## config.mk

```make
export PLATFORM = ihp-sg13g2
export DESIGN_NAME = async_fifo_wr_ctrl
export DESIGN_NICKNAME = d
export VERILOG_FILES = /design/src/rtl/async_fifo_wr_ctrl.sv
export SDC_FILE = /design/constraint.sdc
export NUM_CORES = 1
export LEC_CHECK = 0
export BUFFER_PORTS_ARGS = -buffer_cell sg13g2_buf_2
export CAP_MARGIN = 20
export CORE_ASPECT_RATIO = 1.5
export CORE_MARGIN = 18
export CORE_UTILIZATION = 25
export DETAILED_ROUTE_END_ITERATION = 12
export HOLD_SLACK_MARGIN = 0.1
export PLACE_DENSITY_LB_ADDON = 0.15
export SYNTH_ARGS = -nofsm -noshare
export SYNTH_HDL_FRONTEND = slang
export SYNTH_SLANG_ARGS = --single-unit
```

## constraint.sdc

```tcl
create_clock -name clk -period 2.35 [get_ports clk]
set_input_delay 0.1175 -clock clk [delete_from_list [all_inputs] [get_ports clk]]
set_output_delay 0.1175 -clock clk [all_outputs]
set_load 0.01 [all_outputs]
```

## src/rtl/async_fifo_wr_ctrl.sv

```systemverilog
// Write-domain half of an async FIFO: write pointer (binary + Gray), read-pointer
// synchronizer, and registered full / almost_full / free-count indications.
module async_fifo_wr_ctrl #(
    parameter int ADDR_WIDTH   = 4,
    parameter int SYNC_STAGES  = 2,
    parameter int AFULL_THRESH = 2**ADDR_WIDTH - 2
) (
    input  logic                  clk,
    input  logic                  rst,
    input  logic                  wr_en,
    input  logic [ADDR_WIDTH:0]   rptr_gray_async,
    output logic                  wr_accept,
    output logic [ADDR_WIDTH-1:0] waddr,
    output logic [ADDR_WIDTH:0]   wptr_gray,
    output logic                  full,
    output logic                  almost_full,
    output logic [ADDR_WIDTH:0]   free_cnt
);

    localparam int              PW        = ADDR_WIDTH + 1;
    localparam logic [PW-1:0]   DEPTH     = PW'(2**ADDR_WIDTH);
    localparam logic [PW-1:0]   AFULL_LVL = PW'(AFULL_THRESH);

    generate
        if (SYNC_STAGES < 2) begin : g_bad_sync
            $error("async_fifo_wr_ctrl: SYNC_STAGES must be at least 2");
        end
        if (AFULL_THRESH < 1 || AFULL_THRESH > 2**ADDR_WIDTH) begin : g_bad_afull
            $error("async_fifo_wr_ctrl: AFULL_THRESH must be within 1..DEPTH");
        end
    endgenerate

    logic [PW-1:0] wbin;
    logic [PW-1:0] wbin_next;
    logic [PW-1:0] rgray_s;
    logic [PW-1:0] rbin_s;
    logic [PW-1:0] used_next;
    logic [PW-1:0] sync_q [SYNC_STAGES];

    // Handshake: wr_en is a request, wr_accept is its same-cycle grant; a write
    // takes effect at the edge only when wr_accept is high, a refused request is dropped.
    assign wr_accept = wr_en & ~full;
    assign wbin_next = wbin + PW'(wr_accept);
    assign waddr     = wbin[ADDR_WIDTH-1:0];
    assign rgray_s   = sync_q[SYNC_STAGES-1];
    assign used_next = wbin_next - rbin_s;

    always_ff @(posedge clk or posedge rst) begin
        if (rst) begin
            for (int i = 0; i < SYNC_STAGES; i++) begin
                sync_q[i] <= '0;
            end
        end else begin
            sync_q[0] <= rptr_gray_async;
            for (int i = 1; i < SYNC_STAGES; i++) begin
                sync_q[i] <= sync_q[i-1];
            end
        end
    end

    always_comb begin
        rbin_s         = '0;
        rbin_s[PW-1]   = rgray_s[PW-1];
        for (int i = PW - 2; i >= 0; i--) begin
            rbin_s[i] = rbin_s[i+1] ^ rgray_s[i];
        end
    end

    // Flags come from next-state values so full is visible the cycle after the filling write.
    always_ff @(posedge clk or posedge rst) begin
        if (rst) begin
            wbin        <= '0;
            wptr_gray   <= '0;
            full        <= 1'b0;
            almost_full <= 1'b0;
            free_cnt    <= DEPTH;
        end else begin
            wbin        <= wbin_next;
            wptr_gray   <= wbin_next ^ (wbin_next >> 1);
            full        <= (used_next == DEPTH);
            almost_full <= (used_next >= AFULL_LVL);
            free_cnt    <= DEPTH - used_next;
        end
    end

endmodule

```

==> run summary, run 1 <==
remaining routing DRC violations -> 0
CP Data Required Time -> 2420 ps
Startpoint Class -> flop
RSZ-0062 raised after global routing -> no
antenna violations before repair -> 0
Yosys top cell by area -> dfrbpq_1
CTS H-Tree Depth -> 2
cell-internal power -> 0.00124 W
outcome -> completed
cell type of the slowest stage on the worst timing path -> o21ai_1
starting density of the core -> 25.4%
predominant post-synthesis flop cell -> dfrbpq_1
Global Route Metal3 Usage -> 4.18%
leakage power total -> 441 nW
sequential group share of total power -> 46.6%
portion of the post-synthesis area used by sequential elements -> 51.4%
Final Critical Period -> 1920 ps
total setup violations reported at the end of the flow -> 0
fraction of layout cells with a size suffix above 1 -> 17.8%
count of filler cells inserted in the layout -> 665
detailed-route wire length per cell -> 24.1 µm
Metal4 GRT Util -> 0%
Well-Tap Cells -> 0
Die H -> 158 µm
ratio of final minimum period to clock period -> 81.7%
maximum number of pins on one net before global-route repair -> 9
fraction of post-synthesis cell area in the top cell type by area -> 51.4%
Post-synth top cells -> dfrbpq_1, xnor2_1, o21ai_1, inv_1, nand3_1
portion of total power attributed to combinational logic -> 43.8%
I/O pins -> 25
Die Width -> 117 µm
aggregate negative setup slack -> 0 ps
post-detailed-placement half-perimeter wirelength -> 3.41 mm
GRT Resource Usage Total -> 3.43%
Synth-to-Final Area Change -> 16.2%
net count of the mapped netlist -> 147
maximum fanout encountered on the critical timing path -> 7
clock insertion delay at the later pin of the skew report -> 190 ps
remaining max-slew budget at the tightest pin -> 87.9%
Final Hold Viols -> 0
Core Box Area -> 9750 µm²
mean post-synth cell area -> 17.8 µm²
global-route wire length before repair -> 6.78 mm
postcts setup bufs -> 0
Crit Path Category -> flop to flop
max-slew violations -> 0
kind of capture point of the worst setup path -> flop
most used standard cell by instance count after synthesis -> dfrbpq_1
DIE AREA -> 18500 µm²
number of global-route vias before repair -> 1006
count of unique library cells instantiated by Yosys -> 30
Max IR drop VDD -> 3.41 mV
count of port buffers added during placement -> 24
cells along the critical path -> nand3b_1, o21ai_1, nand2_2, a221oi_1, or3_1, o21ai_1, a21o_1, a22oi_1, a22oi_1
post-synthesis instance total -> 139
synth top area cells -> dfrbpq_1, xnor2_1, o21ai_1
post-detailed-routing wire length -> 4.34 mm
GR Util Metal2 -> 10.5%
number of warning messages in the yosys log -> 1
Gates resized, CTS repair -> 0
pins over their fanout limit -> 0
final global-route overflow total -> 0
worst min-delay path category -> flop to flop
deepest clock path buffer count -> 2
global placement routability congestion -> 0.470
Yosys reg bits -> 26
routing layer with the top usage in global route -> Metal2
total standard cell area after synthesis -> 2480 µm²
switching power -> 0.000597 W
count of antenna-violating nets left after detailed routing -> 0
P per Cell Area -> 637 nW/µm²
CTS Sinks -> 26
ANT cells -> 0
Tot Pwr -> 0.00183 W
CTS tree -> built
Crit path largest cell delay -> 290 ps
clock buffers created by TritonCTS -> 5
share of total power in the clock network -> 9.6%
Vias per Instance -> 6.04
critical path data arrival time -> 1990 ps
switching share of total power -> 32.5%
vias after detailed routing -> 1088
Detailed Routing Iterations Pass 1 -> 4
starting DRC count in detailed routing -> 89
worst-case clock skew -> 2.83 ps
buffer type at the clock tree root -> buf_4
slew at the pin with the worst max-slew slack -> 303 ps
hold buffers post-CTS -> 5
clock transition at the register clock pins on the worst setup and hold paths after CTS -> 50 ps
final layout net count -> 188
Max Cap Viol -> 0
Highest Clock Rate -> 521 MHz
Row Count -> 32
-- stage by stage --
stage	cell area, µm²	std cells	hold WS [ps]	setup slack (ps)	util [%]
final	2880	180	197	430	29.5
after global routing	2880	180	205	216	29.5
after CTS	2880	180	199	413	29.5
after detailed placement	2710	168	184	440	27.8
after global placement	2710	168	184	483	27.8
after floorplan	2480	139	150	639	-
-- logic make-up after synthesis --
kind of cell,Yosys count,share of synthesized area [%]
buffers and inverters,13,3.81
AO/OA/AOI/OAI,27,10.8
XOR/XNOR,22,12.9
multiplexers,2,2.27
flip-flops,26,51.4
AND/OR/NAND/NOR,49,18.8
-- critical path: cells and delay by family, from the launching register on --
family,cells,cell delay (ps)
and+or+nand+nor,3,620
DFF,1,230
AOI/OAI and AO/OA,6,940
-- sequential cells by signal, indices dropped and copies added (netlist names) --
signal / count
almost_full: 1
free_cnt: 5
full: 1
rgray_s: 5
sync_q: 5
wbin: 5
wptr_gray: 4
-- cell type report --
type                            count  area, µm²  area share, %
Clock buffer                        5       72.6           2.52
Multi-Input combinational cell    100       1110           38.5
Sequential cell                    26       1270           44.3
Clock inverter                      2       10.9          0.378
Inverter                           10       54.4           1.89
Timing Repair Buffer               37        357           12.4
-- routing by layer --
metal	part of all wire [%]	wire length, µm	vias to the layer above
Metal5	0	0	-
Metal4	6.4	277	0
Metal3	36	1580	45
Metal2	57	2480	459
Metal1	-	-	584
-- layout by cell type (no fill, tap or decap) --
master	n
nor2b_1	3
dfrbpq_1	26
a221oi_1	2
dlygate4sd3_1	5
buf_2	24
a22oi_1	3
or3_1	1
nand2b_1	1
or4_1	1
mux4_1	1
nand3b_1	1
xnor2_1	18
or2_1	2
nand2_1	5
and2_1	4
mux2_1	1
a21o_1	2
buf_4	5
and2_2	1
a21oi_1	8
inv_1	12
o21ai_1	12
and3_1	4
nand3_1	9
nor3_1	4
buf_1	8
xor2_1	4
nand2_2	1
nor3_2	1
nand4_1	3
nor2_1	8
-- power by group through the flow --
stage                     Clock (W)  Combinational, W  Sequential, W
after floorplan                   0          0.000551       0.000881
after global placement            0          0.000795       0.000862
after detailed placement          0          0.000807       0.000864
after CTS                  0.000187          0.000818       0.000857
after global routing       0.000203          0.000896       0.000868
final                      0.000175          0.000804       0.000854
-- final timing paths --
kind / endpoint / cells past startpoint / startpoint / slack, ps
hold reg to reg: rgray_s[2] / 0 / sync_q[7] / 200
max in group asynchronous: free_cnt[1] / 3 / rst / 1820
setup reg to reg: almost_full / 9 / wbin[0] / 430
hold / removal: rgray_s[2] / 0 / sync_q[7] / 200
setup / recovery: almost_full / 9 / wbin[0] / 430
min in group asynchronous: wbin[1] / 2 / rst / 250
(Power assumes the default switching activity.)
==> run 2: changes to the inputs <==
==> constraint.sdc (replaced) <==
create_clock -name clk -period 1.65 [get_ports clk]
set_input_delay 0.0825 -clock clk [delete_from_list [all_inputs] [get_ports clk]]
set_output_delay 0.0825 -clock clk [all_outputs]
set_load 0.01 [all_outputs]
==> run 2 against run 1 <==
Effect of this change: critical path depth up 1; sequential cell count unchanged; sequential power up 42%; combinational power up 63%; utilization up 2.4 points; via count up 5.5%; register-to-register slack worse by 390 ps; clock power up 50%; power up 51%; non-clock buffer count up 25; wire length up 5.1%; global-route usage up 0.16 points; highest routed layer unchanged.
==> run summary, run 2 (synthesis gave the netlist of run 1 again) <==
clock transition at the register clock pins on the worst setup and hold paths after CTS -> 50 ps
fraction of layout cells with a size suffix above 1 -> 20.9%
Die Width -> 117 µm
worst min-delay path category -> primary input to asynchronous set/reset pin
GRT Resource Usage Total -> 3.59%
CTS tree -> built
RSZ-0062 raised after global routing -> yes
Die H -> 158 µm
switching share of total power -> 32.5%
starting density of the core -> 25.4%
Core Box Area -> 9750 µm²
post-detailed-routing wire length -> 4.56 mm
leakage power total -> 428 nW
DIE AREA -> 18500 µm²
Crit Reg-Reg Startpoint -> full
final global-route overflow total -> 0
post-detailed-placement half-perimeter wirelength -> 3.42 mm
count of antenna-violating nets left after detailed routing -> 0
slew at the pin with the worst max-slew slack -> 236 ps
count of port buffers added during placement -> 24
Synth-to-Final Area Change -> 25.5%
global-route wire length before repair -> 6.98 mm
clock insertion delay at the later pin of the skew report -> 200 ps
CP Data Required Time -> 1730 ps
Well-Tap Cells -> 0
Setup WS post-layout -> 42.8 ps
ratio of final minimum period to clock period -> 97.4%
ANT cells -> 0
detailed-route wire length per cell -> 22.1 µm
deepest clock path buffer count -> 2
CTS H-Tree Depth -> 2
Inst Count DP -> 184
outcome -> completed
critical path data arrival time -> 1680 ps
total setup violations reported at the end of the flow -> 0
Row Count -> 32
final layout net count -> 213
sequential group share of total power -> 43.4%
kind of capture point of the worst setup path -> flop
Worst Setup Slack post-DPL -> 17.1 ps
vias after detailed routing -> 1148
final core occ -> 31.9%
pins over their fanout limit -> 0
maximum number of pins on one net before global-route repair -> 9
CTS Sinks -> 26
portion of total power attributed to combinational logic -> 47.1%
worst hold margin -> 189 ps
Final Hold Viols -> 0
buffer type at the clock tree root -> buf_4
most used cells in the layout excluding fill and tap cells -> buf_1, buf_2, dfrbpq_1, xnor2_1, o21ai_1
I/O pins -> 25
cell-internal power -> 0.00187 W
setup slack, reg-to-reg -> 40 ps
number of global-route vias before repair -> 1089
maximum fanout encountered on the critical timing path -> 4
max-slew violations -> 0
remaining max-slew budget at the tightest pin -> 90.6%
antenna violations before repair -> 0
remaining routing DRC violations -> 0
P per Cell Area -> 893 nW/µm²
global placement routability congestion -> 0.478
worst-case clock skew -> 6.08 ps
fin cells -> 206
Vias per Instance -> 5.57
switching power -> 0.000903 W
Final Critical Period -> 1610 ps
Crit Path Category -> flop to flop
terminus of the critical flop-to-flop path -> free_cnt[4]
aggregate negative setup slack -> 0 ps
clock buffers created by TritonCTS -> 5
Highest Clock Rate -> 622 MHz
number of cells traversed by the worst register-to-register path -> 10
Max Cap Viol -> 0
Startpoint Class -> flop
commonest non-fill, non-tap cell in the layout -> buf_1
Max IR drop VDD -> 3.79 mV
share of total power in the clock network -> 9.4%
starting DRC count in detailed routing -> 42
Detailed Routing Iterations Pass 1 -> 4
-- run 2: worst max path at each step --
stage               startpoint           to  slack [ps]  cells after the start
detailed placement        full  almost_full          20                      9
global placement    rgray_s[4]  almost_full          20                      9
global route              full  almost_full         -80                     11
CTS                 rgray_s[4]  free_cnt[4]           4                      9
finish                    full  free_cnt[4]          40                     10
floorplan           rgray_s[4]  free_cnt[4]         -50                      9
-- run 2: metrics by stage --
stage	power, W	cell area, µm²
after CTS	0.00274	3020
final	0.00277	3110
after detailed placement	0.00245	2830
after global routing	0.00297	3110
after floorplan	0.00204	2480
after global placement	0.00245	2830
-- run 2: power groups by stage --
stage	Clock, W	Sequential, W	Combinational [W]
4_1_cts	0.000282	0.00121	0.00125
6_report	0.000262	0.00121	0.00131
5_1_grt	0.000304	0.00122	0.00145
3_5_place_dp	0	0.00122	0.00123
3_3_place_gp	0	0.00122	0.00123
2_1_floorplan	0	0.00126	0.000785
-- run 2: layer usage --
metal	GRT usage, %	vias to the layer above	wire length [µm]
Metal1	-	636	-
Metal2	10.4	502	2750
Metal3	4.80	10	1750
Metal4	0	0	58
Metal5	0	-	0
-- run 2: repair_timing --
action / CTS / global route
hold buffers: 5 / 0
cloned: 0 / 0
setup endpoints to repair: 1 / 4
gates resized for setup: 1 / 10
pin swaps: 3 / 11
endpoints found under the hold margin: 5 / 0
setup buffers: 1 / 8
-- run 2: cell type report --
type	count	area, µm²
Timing Repair Buffer	62	559
Multi-Input combinational cell	100	1120
Clock inverter	2	10.9
Fill cell	661	6650
Inverter	10	56.2
Clock buffer	6	79.8
Sequential cell	26	1280
-- run 2: worst max-delay path: stages, from the launching register on --
cell,delay (ps)
dfrbpq_2,200
nor2b_2,90
nand4_1,210
nand2_2,100
buf_1,110
nand3_1,90
mux4_1,210
and2_2,110
and3_1,80
or4_1,200
xnor2_1,90
==> run 3: changes to the inputs <==
--- a/config.mk
+++ b/config.mk
@@ -7,9 +7,10 @@
 export LEC_CHECK = 0
 export BUFFER_PORTS_ARGS = -buffer_cell sg13g2_buf_2
 export CAP_MARGIN = 20
-export CORE_ASPECT_RATIO = 1.5
+export CORE_ASPECT_RATIO = 0.9
 export CORE_MARGIN = 18
 export CORE_UTILIZATION = 25
+export CTS_CLUSTER_SIZE = 5
 export DETAILED_ROUTE_END_ITERATION = 12
 export HOLD_SLACK_MARGIN = 0.1
 export PLACE_DENSITY_LB_ADDON = 0.15
==> run 3 against run 2 <==
Effect of this change: sequential cell count stayed put; largest power group unchanged; fmax is 0.87% higher; hold slack better by 7.0 ps; highest routed layer unchanged; global-route usage down 0.13 points; critical endpoint unchanged.
==> run summary, run 3 (synthesis gave the netlist of run 1 again) <==
detailed-route wire length per cell -> 21.3 µm
P per Cell Area -> 890 nW/µm²
starting density of the core -> 26.1%
number of cells traversed by the worst register-to-register path -> 9
vias after detailed routing -> 1224
buffer type at the clock tree root -> buf_4
count of port buffers added during placement -> 24
clock insertion delay at the later pin of the skew report -> 200 ps
CTS H-Tree Depth -> 2
CTS tree -> built
sequential group share of total power -> 42.9%
final layout net count -> 220
kind of capture point of the worst setup path -> flop
Die H -> 130 µm
Final Hold Viols -> 0
cells along the critical path -> nand3b_1, o21ai_1, buf_2, nand4_1, mux4_1, and2_2, and3_1, or4_1, xnor2_1
pins over their fanout limit -> 0
count of cells along the worst hold path -> 0
Final Critical Period -> 1590 ps
worst min-delay path category -> flop to flop
Max IR drop VDD -> 5.00 mV
total setup violations reported at the end of the flow -> 0
GRT Resource Usage Total -> 3.47%
Well-Tap Cells -> 0
post-detailed-placement half-perimeter wirelength -> 3.48 mm
RSZ-0062 raised after global routing -> yes
Crit Path Category -> flop to flop
maximum fanout encountered on the critical timing path -> 4
switching share of total power -> 32.6%
Crit path largest cell delay -> 220 ps
count of antenna-violating nets left after detailed routing -> 0
Die Width -> 141 µm
clock transition at the register clock pins on the worst setup and hold paths after CTS -> 50 ps
worst-case clock skew -> 8.12 ps
slew at the pin with the worst max-slew slack -> 213 ps
WP depth -> 9
Detailed Routing Iterations Pass 1 -> 4
number of global-route vias before repair -> 1118
detailed-routed wire length on Metal3 -> 2.09 mm
Synth-to-Final Area Change -> 26.9%
portion of total power attributed to combinational logic -> 47.5%
CTS Sinks -> 26
switching power -> 0.000910 W
Buf+Inv Stages, Crit Path -> 1
ANT cells -> 0
antenna violations before repair -> 0
critical path data arrival time -> 1680 ps
maximum number of pins on one net before global-route repair -> 9
aggregate negative setup slack -> 0 ps
global-route wire length before repair -> 7.08 mm
final global-route overflow total -> 0
remaining routing DRC violations -> 0
Startpoint Class -> flop
Tot Pwr -> 0.00280 W
outcome -> completed
share of total power in the clock network -> 9.6%
Max Cap Viol -> 0
family with the most delay on the worst path -> simple AND/OR/NAND/NOR gates
Core Box Area -> 9490 µm²
leakage power total -> 408 nW
cell type of the slowest stage on the worst timing path -> mux4_1
starting DRC count in detailed routing -> 79
ratio of final minimum period to clock period -> 96.6%
cell-internal power -> 0.00189 W
post-detailed-routing wire length -> 4.53 mm
DIE AREA -> 18400 µm²
remaining max-slew budget at the tightest pin -> 91.5%
most used cells in the layout excluding fill and tap cells -> buf_1, buf_2, dfrbpq_1, xnor2_1
deepest clock path buffer count -> 2
clock buffers created by TritonCTS -> 5
CP Data Required Time -> 1730 ps
Row Count -> 24
Vias per Instance -> 5.75
I/O pins -> 25
commonest non-fill, non-tap cell in the layout -> buf_1
Metal2 layer wirelength in the final routing -> 2.32 mm
fraction of layout cells with a size suffix above 1 -> 19.2%
max-slew violations -> 0
global placement routability congestion -> 0.459
Highest Clock Rate -> 628 MHz
length of routed Metal4 wiring -> 116 µm
run 3: cell count changes in the layout (fill, tap and decap cells not counted), sizes merged:
cell	before	now
buf	63	70
run 3: area by class of cell:
cell class | count | area [µm²]
clock inverters | 2 | 10.9
fillers | 642 | 6350
multi-input cells | 100 | 1120
inverters | 10 | 54.4
clock buffers | 6 | 79.8
flip-flops and latches | 26 | 1280
repair buffers | 69 | 599
run 3: power by group through the flow:
stage	registers [W]	logic (W)	clock network [W]
finish	0.00120	0.00133	0.000268
global route	0.00121	0.00148	0.000302
CTS	0.00120	0.00127	0.000278
detailed placement	0.00122	0.00126	0
global placement	0.00121	0.00124	0
floorplan	0.00126	0.000785	0
run 3: final timing paths:
check / start / endpoint / slack (ps)
setup / recovery: full / free_cnt[4] / 60
hold / removal: sync_q[8] / rgray_s[3] / 200
setup reg to reg: full / free_cnt[4] / 60
hold reg to reg: sync_q[8] / rgray_s[3] / 200
max in group asynchronous: rst / wbin[1] / 1020
min in group asynchronous: rst / almost_full / 260
run 3: timing repair:
item,4_1_cts,5_1_grt
setup buffers,0,9
gates resized for setup,0,7
hold buffers,5,0
endpoints found under the hold margin,5,0
endpoints found under the setup margin,0,4
run 3: through the flow:
stage          area [µm²]  cells  setup WS (ps)  utilization, %  hold WS [ps]
2_1_floorplan        2480    139          -51.6               -           115
3_3_place_gp         2880    191           67.4            30.4           173
3_5_place_dp         2880    191           44.6            30.4           174
4_1_cts              3060    204           14.4            32.2           197
5_1_grt              3140    213          -74.7            33.1           201
6_report             3140    213           56.7            33.1           196
run 3: per-layer routing:
metal | GRT usage [%] | part of all wire (%) | vias up
Metal5 | 0 | 0 | -
Metal4 | 0 | 2.6 | 0
Metal3 | 5.62 | 46 | 30
Metal2 | 8.55 | 51 | 548
Metal1 | - | - | 646
